The PDK used here is IHP SG13G2 with a modified .lib file: the timing, capacitance and power values were changed, while the .lef, .gds and wire RC files are unchanged. All results below are for the modified .lib, and differ from what the original PDK gives.

**config.mk**
```make
export PLATFORM = ihp-sg13g2
export DESIGN_NAME = reg_cmd_sequencer_flat
export DESIGN_NICKNAME = d
export VERILOG_FILES = /design/src/rtl/reg_cmd_sequencer_if.sv /design/src/rtl/reg_cmd_sequencer.sv /design/src/flat_wrapper.sv
export SDC_FILE = /design/constraint.sdc
export NUM_CORES = 1
export LEC_CHECK = 0
export ABC_AREA = 1
export BUFFER_PORTS_ARGS = -buffer_cell sg13g2_buf_2
export CAP_MARGIN = 20
export CORE_MARGIN = 30
export CORE_UTILIZATION = 33
export CTS_CLUSTER_DIAMETER = 30
export DETAILED_ROUTE_END_ITERATION = 10
export LIB_FILES = /design/modified/sg13g2_stdcell_typ_1p20V_25C.lib
export PLACE_DENSITY = 0.59
export SLEW_MARGIN = 20
export SYNTH_ARGS = -nofsm -noshare
export SYNTH_HDL_FRONTEND = slang
export SYNTH_SLANG_ARGS = --single-unit
```
**constraint.sdc**
```tcl
create_clock -name clk -period 1.8 [get_ports clk]
set_input_delay 0.27 -clock clk [delete_from_list [all_inputs] [get_ports clk]]
set_output_delay 0.27 -clock clk [all_outputs]
set_load 0.02 [all_outputs]
```
**src/rtl/reg_cmd_sequencer_if.sv**
```systemverilog
// Command handshake bundle between an upstream issuer and reg_cmd_sequencer.
// cmd_valid/cmd_op/cmd_count/cmd_data come from the master; cmd_ready comes from the slave.
interface reg_cmd_sequencer_if #(
    parameter int DATA_WIDTH = 8,
    parameter int CNT_WIDTH  = 4
);
    logic                  cmd_valid;
    logic                  cmd_ready;
    logic [1:0]            cmd_op;
    logic [CNT_WIDTH-1:0]  cmd_count;
    logic [DATA_WIDTH-1:0] cmd_data;

    modport master (
        output cmd_valid,
        output cmd_op,
        output cmd_count,
        output cmd_data,
        input  cmd_ready
    );

    modport slave (
        input  cmd_valid,
        input  cmd_op,
        input  cmd_count,
        input  cmd_data,
        output cmd_ready
    );
endinterface

```
**src/rtl/reg_cmd_sequencer.sv**
```systemverilog
// Issues CLR/LOAD/INCRxN/DECRxN ops to the 3-bit-ctrl counting register, one op per handshake.
// Optional macro REG_CMD_SATURATE_EN stops INCR/DECR at the register's all-ones/zero limit.
module reg_cmd_sequencer #(
    parameter int DATA_WIDTH = 8,
    parameter int CNT_WIDTH  = 4
) (
    input  logic                  clk,
    input  logic                  rst,
    reg_cmd_sequencer_if.slave    cmd,
    output logic [2:0]            ctrl_o,
    output logic [DATA_WIDTH-1:0] data_input_o,
    input  logic [DATA_WIDTH-1:0] reg_value_i,
    output logic                  busy_o,
    output logic                  done_o,
    output logic [1:0]            state_o
);

    // Handshake: a command transfers on a rising edge where cmd_valid && cmd_ready;
    // cmd_ready is high only in IDLE, and cmd_* are ignored on any other edge.

    localparam logic [1:0] ST_IDLE  = 2'd0;
    localparam logic [1:0] ST_ISSUE = 2'd1;
    localparam logic [1:0] ST_DONE  = 2'd2;

    localparam logic [1:0] OP_CLR  = 2'd0;
    localparam logic [1:0] OP_LOAD = 2'd1;
    localparam logic [1:0] OP_INCR = 2'd2;
    localparam logic [1:0] OP_DECR = 2'd3;

    localparam logic [2:0] CTRL_NONE = 3'd0;
    localparam logic [2:0] CTRL_CLR  = 3'd1;
    localparam logic [2:0] CTRL_LOAD = 3'd2;
    localparam logic [2:0] CTRL_INCR = 3'd3;
    localparam logic [2:0] CTRL_DECR = 3'd4;

    logic [1:0]            state_q, state_d;
    logic [1:0]            op_q, op_d;
    logic [CNT_WIDTH-1:0]  remaining_q, remaining_d;
    logic [DATA_WIDTH-1:0] data_q, data_d;
    logic [2:0]            op_ctrl;
    logic                  sat_hit;

    always_comb begin
        op_ctrl = CTRL_NONE;
        case (op_q)
            OP_CLR:  op_ctrl = CTRL_CLR;
            OP_LOAD: op_ctrl = CTRL_LOAD;
            OP_INCR: op_ctrl = CTRL_INCR;
            OP_DECR: op_ctrl = CTRL_DECR;
            default: op_ctrl = CTRL_NONE;
        endcase
    end

`ifdef REG_CMD_SATURATE_EN
    // The register would wrap on this step, so the op ends here instead.
    assign sat_hit = ((op_q == OP_INCR) && (reg_value_i == {DATA_WIDTH{1'b1}})) ||
                     ((op_q == OP_DECR) && (reg_value_i == {DATA_WIDTH{1'b0}}));
`else
    logic unused_reg_value;
    assign unused_reg_value = ^reg_value_i;
    assign sat_hit          = 1'b0;
`endif

    always_comb begin
        state_d     = state_q;
        op_d        = op_q;
        remaining_d = remaining_q;
        data_d      = data_q;
        ctrl_o      = CTRL_NONE;

        case (state_q)
            ST_IDLE: begin
                if (cmd.cmd_valid) begin
                    op_d   = cmd.cmd_op;
                    data_d = cmd.cmd_data;
                    if ((cmd.cmd_op == OP_CLR) || (cmd.cmd_op == OP_LOAD)) begin
                        remaining_d = CNT_WIDTH'(1);
                        state_d     = ST_ISSUE;
                    end else if (cmd.cmd_count != '0) begin
                        remaining_d = cmd.cmd_count;
                        state_d     = ST_ISSUE;
                    end else begin
                        // Zero-length INCR/DECR completes without touching the register.
                        remaining_d = '0;
                        state_d     = ST_DONE;
                    end
                end
            end

            ST_ISSUE: begin
                ctrl_o      = op_ctrl;
                remaining_d = remaining_q - CNT_WIDTH'(1);
                if (remaining_q == CNT_WIDTH'(1)) begin
                    state_d = ST_DONE;
                end
                if (sat_hit) begin
                    ctrl_o      = CTRL_NONE;
                    remaining_d = '0;
                    state_d     = ST_DONE;
                end
            end

            ST_DONE: begin
                state_d = ST_IDLE;
            end

            default: begin
                state_d = ST_IDLE;
            end
        endcase
    end

    always_ff @(posedge clk or negedge rst) begin
        if (!rst) begin
            state_q     <= ST_IDLE;
            op_q        <= OP_CLR;
            remaining_q <= '0;
            data_q      <= '0;
        end else begin
            state_q     <= state_d;
            op_q        <= op_d;
            remaining_q <= remaining_d;
            data_q      <= data_d;
        end
    end

    assign cmd.cmd_ready = (state_q == ST_IDLE);
    assign busy_o        = (state_q != ST_IDLE);
    assign done_o        = (state_q == ST_DONE);
    assign data_input_o  = data_q;
    assign state_o       = state_q;

endmodule
```
**src/flat_wrapper.sv**
```systemverilog
// flat-port wrapper written by rule: the top's interface ports become plain ports
module reg_cmd_sequencer_flat 
#(
    parameter int DATA_WIDTH = 8,
    parameter int CNT_WIDTH  = 4
)
  (clk, rst, ctrl_o, data_input_o, reg_value_i, busy_o, done_o, state_o, cmd_cmd_valid, cmd_cmd_op, cmd_cmd_count, cmd_cmd_data, cmd_cmd_ready);
  reg_cmd_sequencer_if #(.DATA_WIDTH(DATA_WIDTH), .CNT_WIDTH(CNT_WIDTH)) cmd_i ();
  input  logic clk;
  input  logic rst;
  output logic [2:0] ctrl_o;
  output logic [DATA_WIDTH-1:0] data_input_o;
  input  logic [DATA_WIDTH-1:0] reg_value_i;
  output logic busy_o;
  output logic done_o;
  output logic [1:0] state_o;
  input wire logic [$bits(cmd_i.cmd_valid)-1:0] cmd_cmd_valid;
  input wire logic [$bits(cmd_i.cmd_op)-1:0] cmd_cmd_op;
  input wire logic [$bits(cmd_i.cmd_count)-1:0] cmd_cmd_count;
  input wire logic [$bits(cmd_i.cmd_data)-1:0] cmd_cmd_data;
  output wire logic [$bits(cmd_i.cmd_ready)-1:0] cmd_cmd_ready;
  assign cmd_i.cmd_valid = cmd_cmd_valid;
  assign cmd_i.cmd_op = cmd_cmd_op;
  assign cmd_i.cmd_count = cmd_cmd_count;
  assign cmd_i.cmd_data = cmd_cmd_data;
  assign cmd_cmd_ready = cmd_i.cmd_ready;
  reg_cmd_sequencer #(.DATA_WIDTH(DATA_WIDTH), .CNT_WIDTH(CNT_WIDTH)) u_core (.clk(clk), .rst(rst), .cmd(cmd_i), .ctrl_o(ctrl_o), .data_input_o(data_input_o), .reg_value_i(reg_value_i), .busy_o(busy_o), .done_o(done_o), .state_o(state_o));
endmodule
```
**ihp-sg13g2_excerpts/config.mk**
```make
# Some lines of ihp-sg13g2/config.mk
# The design's config.mk overrides what is set with ?=.
export DONT_USE_CELLS += \
sg13g2_lgcp_1 \
sg13g2_sighold \
sg13g2_slgcp_1 \
sg13g2_dfrbp_2
export IO_PLACER_V ?= Metal2
export IO_PLACER_H ?= Metal3
export MIN_ROUTING_LAYER    ?= Metal2
export MAX_ROUTING_LAYER    ?= Metal5
```
**ihp-sg13g2_excerpts/tech.lef**
```lef
# Some lines of ihp-sg13g2/lef/sg13g2_tech.lef
LAYER Metal1
  TYPE ROUTING ;
  DIRECTION HORIZONTAL ;
  PITCH 0.42 ;
  WIDTH 0.16 ;
END Metal1
LAYER Metal2
  TYPE ROUTING ;
  DIRECTION VERTICAL ;
  PITCH 0.48 ;
  WIDTH 0.20 ;
END Metal2
LAYER Metal3
  TYPE ROUTING ;
  DIRECTION HORIZONTAL ;
  PITCH 0.42 ;
  WIDTH 0.20 ;
END Metal3
LAYER Metal4
  TYPE ROUTING ;
  DIRECTION VERTICAL ;
  PITCH 0.48 ;
  WIDTH 0.20 ;
END Metal4
LAYER Metal5
  TYPE ROUTING ;
  DIRECTION HORIZONTAL ;
  PITCH 0.42 ;
  WIDTH 0.20 ;
END Metal5
# Some lines of ihp-sg13g2/lef/sg13g2_stdcell.lef
SITE CoreSite
  CLASS CORE ;
  SIZE 0.48 BY 3.78 ;
END CoreSite
```
**ihp-sg13g2_excerpts/setRC.tcl**
```tcl
# Some lines of ihp-sg13g2/setRC.tcl
# kohm/um and pF/um, for estimates until the routed wires are extracted.
set_layer_rc -layer Metal2 -resistance 2.53519E-03 -capacitance 1.69121E-04
set_layer_rc -layer Metal3 -resistance 1.54329E-03 -capacitance 1.82832E-04
set_layer_rc -layer Metal4 -resistance 6.31424E-04 -capacitance 1.66454E-04
set_layer_rc -layer Metal5 -resistance 6.84051E-04 -capacitance 8.57431E-05
set_wire_rc -signal -resistance 2.07259E-03 -capacitance 1.73072E-04
set_wire_rc -clock -resistance 2.48603E-03 -capacitance 1.44812E-04
```
**ihp-sg13g2_excerpts/modified/cells.lib**
```liberty
/* Modified .lib (not the original IHP SG13G2 values) */
/* An excerpt, not the whole library; the values are the modified ones that the flow read. Cells:
   for some kinds of gate, the type with the most instances after synthesis. It also covers part of
   the worst setup path after layout. Delay tables are given for some arcs of that path, cut to the
   rows and columns near its slews and loads. Of an arc's conditions, only those that set its delay
   on the path are kept. The other tables are samples, cut to their first index points. Everything
   else is left out. */
/* /design/modified/sg13g2_stdcell_typ_1p20V_25C.lib (modified) */
library (sg13g2_stdcell_typ_1p20V_25C) {
  delay_model : table_lookup;
  capacitive_load_unit (1,pf);
  leakage_power_unit : "1pW";
  time_unit : "1ns";
  voltage_unit : "1V";
  nom_voltage : 1.2;
  power_lut_template (POWER_7x7ds1) {
    variable_1 : input_transition_time;
    variable_2 : total_output_net_capacitance;
  }
  lu_table_template (TIMING_DELAY_7x7ds1) {
    variable_1 : input_net_transition;
    variable_2 : total_output_net_capacitance;
  }
  power_lut_template (passive_POWER_7x1ds1) {
    variable_1 : input_transition_time;
  }
  cell (sg13g2_a21oi_1) {
    area : 9.072;
    cell_leakage_power : 331.983;
    pin (Y) {
      direction : "output";
      function : "!((A1*A2)+B1)";
      timing () {
        related_pin : "B1";
        timing_sense : negative_unate;
        timing_type : combinational;
        when : "(A1 * !A2)";
        cell_rise (TIMING_DELAY_7x7ds1) {
          index_1 ("0.0186, 0.0966");
          index_2 ("0.001, 0.0234, 0.039");
          values ( \
            "0.0469069, 0.188555, 0.284568", \
            "0.0757627, 0.225906, 0.322182" \
          );
        }
      }
    }
    pin (A1) {
      direction : "input";
      capacitance : 0.00346601;
      rise_capacitance : 0.00343381;
      fall_capacitance : 0.00349821;
    }
    pin (A2) {
      direction : "input";
      capacitance : 0.00350691;
      rise_capacitance : 0.00356019;
      fall_capacitance : 0.00345363;
    }
    pin (B1) {
      direction : "input";
      capacitance : 0.00331003;
      rise_capacitance : 0.00339112;
      fall_capacitance : 0.00322896;
    }
  }
  cell (sg13g2_buf_1) {
    area : 7.2576;
    pin (X) {
      direction : "output";
      function : "A";
      timing () {
        related_pin : "A";
        timing_sense : positive_unate;
        timing_type : combinational;
        cell_fall (TIMING_DELAY_7x7ds1) {
          index_1 ("0.0966, 0.174");
          index_2 ("0.001, 0.0234");
          values ( \
            "0.100013, 0.166299", \
            "0.123343, 0.191253" \
          );
        }
      }
    }
    pin (A) {
      direction : "input";
      capacitance : 0.00228602;
      rise_capacitance : 0.00231566;
      fall_capacitance : 0.00225639;
    }
  }
  cell (sg13g2_buf_2) {
    area : 9.072;
    pin (X) {
      direction : "output";
      function : "A";
      timing () {
        related_pin : "A";
        timing_sense : positive_unate;
        timing_type : combinational;
        cell_rise (TIMING_DELAY_7x7ds1) {
          index_1 ("0.0186, 0.0966, 0.174");
          index_2 ("0.001, 0.0468, 0.078");
          values ( \
            "0.0655999, 0.147656, 0.198861", \
            "0.109405, 0.192726, 0.243875", \
            "0.137748, 0.222802, 0.274029" \
          );
        }
      }
    }
    pin (A) {
      direction : "input";
      capacitance : 0.00264545;
      rise_capacitance : 0.00268963;
      fall_capacitance : 0.00260128;
    }
  }
  cell (sg13g2_buf_8) {
    area : 23.5872;
    cell_leakage_power : 1849.48;
    pin (X) {
      direction : "output";
      function : "A";
    }
    pin (A) {
      direction : "input";
      capacitance : 0.00865144;
      rise_capacitance : 0.00879594;
      fall_capacitance : 0.00850695;
    }
  }
  cell (sg13g2_dfrbpq_1) {
    area : 48.9888;
    cell_leakage_power : 1158.87;
    pin (Q) {
      direction : "output";
      function : "IQ";
      timing () {
        related_pin : "CLK";
        timing_sense : non_unate;
        timing_type : rising_edge;
        cell_fall (TIMING_DELAY_7x7ds1) {
          index_1 ("0.0186, 0.0966, 0.174");
          index_2 ("0.0234, 0.039");
          values ( \
            "0.305312, 0.355847", \
            "0.360405, 0.41114", \
            "0.397276, 0.447956" \
          );
        }
      }
    }
    pin (CLK) {
      direction : "input";
      capacitance : 0.00304665;
      rise_capacitance : 0.00326629;
      fall_capacitance : 0.0027904;
      internal_power () {
        rise_power (passive_POWER_7x1ds1) {
          index_1 ("0.0186, 0.0966");
          values ( \
            "0.00950025, 0.00916803" \
          );
        }
      }
    }
    pin (D) {
      direction : "input";
      capacitance : 0.00156158;
      rise_capacitance : 0.00155048;
      fall_capacitance : 0.00157269;
    }
    pin (RESET_B) {
      direction : "input";
      capacitance : 0.00559533;
      rise_capacitance : 0.00560625;
      fall_capacitance : 0.00558622;
    }
    ff (IQ,IQN) {
      clear : "RESET_B'";
      clocked_on : "CLK";
      next_state : "D";
    }
  }
  cell (sg13g2_inv_1) {
    area : 5.4432;
    cell_leakage_power : 165.698;
    pin (Y) {
      direction : "output";
      function : "!(A)";
      timing () {
        related_pin : "A";
        timing_sense : negative_unate;
        timing_type : combinational;
        cell_rise (TIMING_DELAY_7x7ds1) {
          index_1 ("0.0186, 0.0966, 0.174");
          index_2 ("0.001, 0.0234");
          values ( \
            "0.0234438, 0.0967825", \
            "0.0454101, 0.145212", \
            "0.0563836, 0.183574" \
          );
        }
      }
    }
    pin (A) {
      direction : "input";
      capacitance : 0.0031542;
      rise_capacitance : 0.00321112;
      fall_capacitance : 0.00309728;
    }
  }
  cell (sg13g2_mux2_1) {
    area : 18.144;
    cell_leakage_power : 320.241;
    pin (X) {
      direction : "output";
      function : "(!S*A0)+(S*A1)";
      timing () {
        related_pin : "A0";
        timing_sense : positive_unate;
        timing_type : combinational;
        cell_rise (TIMING_DELAY_7x7ds1) {
          index_1 ("0.0186, 0.0966");
          index_2 ("0.001, 0.0234");
          values ( \
            "0.0715415, 0.135491", \
            "0.103701, 0.167952" \
          );
        }
      }
      internal_power () {
        related_pin : "S";
        rise_power (POWER_7x7ds1) {
          index_1 ("0.0186, 0.0966");
          index_2 ("0.001, 0.0234");
          values ( \
            "0.00689835, 0.0071876", \
            "0.00682893, 0.00710351" \
          );
        }
      }
    }
    pin (A0) {
      direction : "input";
      capacitance : 0.00325324;
      rise_capacitance : 0.00330292;
      fall_capacitance : 0.00320355;
    }
    pin (A1) {
      direction : "input";
      capacitance : 0.00337499;
      rise_capacitance : 0.00342447;
      fall_capacitance : 0.00332551;
    }
    pin (S) {
      direction : "input";
      capacitance : 0.00590886;
      rise_capacitance : 0.00596301;
      fall_capacitance : 0.00585472;
    }
  }
  cell (sg13g2_nand2_1) {
    area : 7.2576;
    cell_leakage_power : 179.553;
    pin (Y) {
      direction : "output";
      function : "!(A*B)";
      internal_power () {
        related_pin : "B";
        rise_power (POWER_7x7ds1) {
          index_1 ("0.0186, 0.0966");
          index_2 ("0.001, 0.0234, 0.039");
          values ( \
            "0.00201406, 0.00216639, 0.00214091", \
            "0.00185655, 0.00202584, 0.0020312" \
          );
        }
      }
    }
    pin (A) {
      direction : "input";
      capacitance : 0.00253962;
      rise_capacitance : 0.00257632;
      fall_capacitance : 0.00250291;
    }
    pin (B) {
      direction : "input";
      capacitance : 0.00262075;
      rise_capacitance : 0.00272451;
      fall_capacitance : 0.00251698;
    }
  }
  cell (sg13g2_nand2_2) {
    area : 10.8864;
    pin (Y) {
      direction : "output";
      function : "!(A*B)";
      timing () {
        related_pin : "A";
        timing_sense : negative_unate;
        timing_type : combinational;
        cell_fall (TIMING_DELAY_7x7ds1) {
          index_1 ("0.0186, 0.0966, 0.174");
          index_2 ("0.001, 0.0468, 0.078");
          values ( \
            "0.0255383, 0.118208, 0.179386", \
            "0.0447711, 0.156294, 0.218216", \
            "0.0556226, 0.189376, 0.255096" \
          );
        }
      }
    }
    pin (A) {
      direction : "input";
      capacitance : 0.00492063;
      rise_capacitance : 0.00500211;
      fall_capacitance : 0.00483915;
    }
    pin (B) {
      direction : "input";
      capacitance : 0.00502755;
      rise_capacitance : 0.00523803;
      fall_capacitance : 0.00481708;
    }
  }
  cell (sg13g2_nor2_1) {
    area : 7.2576;
    cell_leakage_power : 157.555;
    pin (Y) {
      direction : "output";
      function : "!(A+B)";
      timing () {
        related_pin : "A";
        timing_sense : negative_unate;
        timing_type : combinational;
        cell_rise (TIMING_DELAY_7x7ds1) {
          index_1 ("0.0186, 0.0966, 0.174");
          index_2 ("0.001, 0.0234, 0.039");
          values ( \
            "0.050757, 0.20923, 0.317862", \
            "0.0793888, 0.246888, 0.355886", \
            "0.0949463, 0.279747, 0.390135" \
          );
        }
      }
    }
    pin (A) {
      direction : "input";
      capacitance : 0.00331434;
      rise_capacitance : 0.00328328;
      fall_capacitance : 0.00334541;
    }
    pin (B) {
      direction : "input";
      capacitance : 0.00318178;
      rise_capacitance : 0.00326212;
      fall_capacitance : 0.00310142;
    }
  }
  cell (sg13g2_o21ai_1) {
    area : 9.072;
    cell_leakage_power : 249.481;
    pin (Y) {
      direction : "output";
      function : "!((A1+A2)*B1)";
      timing () {
        related_pin : "B1";
        timing_sense : negative_unate;
        timing_type : combinational;
        when : "(!A1 * A2)";
        cell_fall (TIMING_DELAY_7x7ds1) {
          index_1 ("0.0186, 0.0966");
          index_2 ("0.001, 0.0234, 0.039");
          values ( \
            "0.0338911, 0.139217, 0.21055", \
            "0.0569638, 0.183045, 0.255451" \
          );
        }
      }
    }
    pin (A1) {
      direction : "input";
      capacitance : 0.0030344;
      rise_capacitance : 0.00311776;
      fall_capacitance : 0.00295103;
    }
    pin (A2) {
      direction : "input";
      capacitance : 0.00300654;
      rise_capacitance : 0.00317479;
      fall_capacitance : 0.00283829;
    }
    pin (B1) {
      direction : "input";
      capacitance : 0.00288867;
      rise_capacitance : 0.00296966;
      fall_capacitance : 0.00280768;
    }
  }
}
```
The following results are with the modified .lib, not the original.
# [Cells and area after synthesis, for the excerpt's cell types]
[synth_cells_by_type] lib_cell="nand2_1" count=24 area_um2=174.2
[synth_cells_by_type] lib_cell="dfrbpq_1" count=16 area_um2=783.8
[synth_cells_by_type] lib_cell="inv_1" count=16 area_um2=87.1
[synth_cells_by_type] lib_cell="mux2_1" count=7 area_um2=127.0
[synth_cells_by_type] lib_cell="nor2_1" count=7 area_um2=50.8
[synth_cells_by_type] lib_cell="o21ai_1" count=6 area_um2=54.4
[synth_cells_by_type] lib_cell="nand2_2" count=2 area_um2=21.8
[synth_cells_by_type] lib_cell="a21oi_1" count=2 area_um2=18.1
[synth_cells_by_type] lib_cell="buf_8" count=1 area_um2=23.6
[synth_cells_by_type] lib_cell="types not in the excerpt (6)" count=15 area_um2=161.5
[synth_cells_by_type] lib_cell="all cells" count=96 area_um2=1502.3

# [Slew, load and delay along the final worst setup path]
# Extracted parasitics: loads include the wires, and delays are computed at the effective capacitance, not at the whole load.
[layout_launch] kind="flip-flop to output port" launch_clock_arrival_ns=0.2182
[layout_arcs] lib_cell="dfrbpq_1" pins="CLK -> Q" edge_in_out="rise -> fall" wire_delay_in_ns=0.0000 input_transition_ns=0.0610 load_pF=0.0249 arc_delay_ns=0.3399 t_out_ns=0.5581
[layout_arcs] lib_cell="inv_1" pins="A -> Y" edge_in_out="fall -> rise" wire_delay_in_ns=0.0004 input_transition_ns=0.1199 load_pF=0.0095 arc_delay_ns=0.0895 t_out_ns=0.6480
[layout_arcs] lib_cell="nand2_2" pins="A -> Y" edge_in_out="rise -> fall" wire_delay_in_ns=0.0001 input_transition_ns=0.0714 load_pF=0.0310 arc_delay_ns=0.1074 t_out_ns=0.7554
[layout_arcs] lib_cell="buf_1" pins="A -> X" edge_in_out="fall -> fall" wire_delay_in_ns=0.0003 input_transition_ns=0.1126 load_pF=0.0185 arc_delay_ns=0.1566 t_out_ns=0.9123
[layout_arcs] lib_cell="a21oi_1" pins="B1 -> Y" edge_in_out="fall -> rise" wire_delay_in_ns=0.0003 input_transition_ns=0.0781 load_pF=0.0041 arc_delay_ns=0.0897 t_out_ns=1.0022
[layout_arcs] lib_cell="o21ai_1" pins="B1 -> Y" edge_in_out="rise -> fall" wire_delay_in_ns=0.0000 input_transition_ns=0.0730 load_pF=0.0048 arc_delay_ns=0.0704 t_out_ns=1.0726
[layout_arcs] lib_cell="inv_1" pins="A -> Y" edge_in_out="fall -> rise" wire_delay_in_ns=0.0000 input_transition_ns=0.0572 load_pF=0.0032 arc_delay_ns=0.0428 t_out_ns=1.1155
[layout_arcs] lib_cell="buf_2" pins="A -> X" edge_in_out="rise -> rise" wire_delay_in_ns=0.0000 input_transition_ns=0.0326 load_pF=0.0256 arc_delay_ns=0.1175 t_out_ns=1.2330
[layout_path_end] arrival_time_ns=1.2335 required_time_ns=1.5300 slack_ns=0.2965

The following results are with the modified .lib, not the original.
==> results.cfg <==
[outcome]
status = completed

[cts]
cts_hold_buffers = 0
clk_root_buffer_cell = buf_2
cts.clk_slew.worst_paths_ps = 60
cts_tree = done
clk_latency_ps = 220
clock_sinks = 16
post_cts_resize_count = 0
cts.htree.levels = 2
cts_setup_buffers = 0
cts_buffer_depth = 2
cts_buffers = 5

[placed_design]
placedInstanceArea_mm2 = 0.00180
hpwlAfterDp_um = 2720
place_congestion = 0.528
port_buffers = 32

[timing]
drv_fanout = 0
hold_ws_ps = 252
finalSetupTns_ps = 0
finalSetupViolations = 0
period_needed_ps = 1500
finalMaxSlewViolations = 0
hold_viol = 0
grt_setup_unrepaired = no
period_share = 0.835
maxSlewHeadroom = 0.888
skew_ps = 4.08
worst_pin_slew_ps = 281
max_freq_mhz = 665

[final_layout]
final_net_count = 163
fin_area_mm2 = 0.00184
syn2layout_area_growth_pct = 22.7
drive_above_1_share = 0.316
mostFrequentLayoutCell = buf_2
fillers = 274
mostFrequentLayoutCells = buf_2, nand2_1, inv_1, dfrbpq_1, nand3_1
antenna_cells = 0

[routing]
vias_per_cell = 5.08
drc = 0
wl_per_cell_um = 23.7
drt_iter0_markers = 17
first_pass_iters = 2
detail-route-antenna-nets = 0
wl_um = 3230
routed-via-count = 691

[pwr]
peakVddDrop_uv = 4820
power_density_mw_per_mm2 = 765
fin_total_pwr_mw = 1.41
leakagePower_nw = 329

[die]
io_pins = 41
core_area_mm2 = 0.00432
die_h_um = 127
rows = 17
die_w_um = 127
initial_core_util = 0.348
n_tap_cell = 0
dieArea_mm2 = 0.0162

[global_routing]
grt_use_total = 0.0282
grt_pass1_wl_um = 4740
grt_max_degree = 9
grt.overflow.total = 0
grt_pass1_vias = 739
antenna_found_initial = 0

[logic_synthesis]
yosysWarningCount = 1
syn_avg_cell_area_um2 = 15.6
synth_nets = 121
yosys.cell_types.count = 15
synth_seq_cells = 16
synth_seq_area_share = 0.522
syn_area_mm2 = 0.00150
synthCells = 96

[worst_setup_path]
cp.arrival_ps = 1230
required_ps = 1530
crit_type = reg -> out
rrSetupSlack_ps = 540
end_kind = output port
setup.worst_path.start_class = flip-flop
cp_max_fo = 6

[hold_path]
hold_class = in -> reg

[flow_run]
maxCapViolations = 0
[critical path, cell delays in order, from the launching register on]
cell and delay [ps]:
dfrbpq_1 340, inv_1 90, nand2_2 110, buf_1 160
a21oi_1 90, o21ai_1 70, inv_1 40, buf_2 120
[per-stage QoR]
stage               instances   util  worst slack [ps]
floorplan                  96      -               656
global placement          131  0.416               573
detailed placement        131  0.416               553
CTS                       136  0.427               274
global route              136  0.427               145
finish                    136  0.427               296
[kinds of logic (layout without fill, tap and decap cells)]
logic type             after synthesis  count (layout)  synth area share
AO/OA/AOI/OAI                        8               8            0.0483
AND/OR/NAND/NOR                     45              45             0.238
flip-flops                          16              16             0.522
buffers and inverters               18              58            0.0809
multiplexers                         9               9             0.111
[layer usage]
layer,global-route usage,wire [um]
Metal2,0.0567,1490
Metal3,0.0559,1740
Metal4,0,0
Metal5,0,0
[cell type report]
| class | count | area, um2 | share of cell area |
|---|---|---|---|
| Clock buffer | 5 | 45.4 | 0.0246 |
| Timing Repair Buffer | 36 | 319 | 0.173 |
| Multi-Input combinational cell | 62 | 597 | 0.324 |
| Sequential cell | 16 | 784 | 0.425 |
| Inverter | 17 | 98.0 | 0.0531 |
[report_power, final]
group	total, mW	switching (mW)	internal (mW)
logic	0.586	0.345	0.241
registers	0.689	0.0717	0.617
clock network	0.136	0.0799	0.0559
total	1.41	0.497	0.913
[path summary, 6_finish.rpt]
| kind | startpoint | depth (start not counted) | to |
|---|---|---|---|
| worst max-delay path | u_core.state_o[1] | 7 | ctrl_o[1] |
| worst min-delay path | cmd_cmd_data[1] | 2 | u_core.data_input_o[1] |
| worst max register to register | u_core.state_o[0] | 4 | u_core.op_q[0] |
| worst min register to register | u_core.remaining_q[2] | 2 | u_core.remaining_q[2] |
| max in group asynchronous | rst | 2 | u_core.remaining_q[0] |
| min in group asynchronous | rst | 1 | u_core.op_q[1] |
[synthesized netlist by cell type, drive strengths merged]
library cell | instances | share of area
nand2 | 26 | 0.13
buf | 1 | 0.016
nor2b | 1 | 0.0060
nor3 | 1 | 0.0060
inv | 17 | 0.065
nor2 | 8 | 0.041
o21ai | 6 | 0.036
nand3 | 9 | 0.054
dfrbpq | 16 | 0.52
mux2 | 9 | 0.11
a21oi | 2 | 0.012
[sequential cells by signal, summed over array words and instances, names as in the netlist]
signal               flops
u_core.op_q              2
u_core.remaining_q       4
u_core.data_input_o      8
u_core.state_o           2
(Power assumes the default switching activity.)
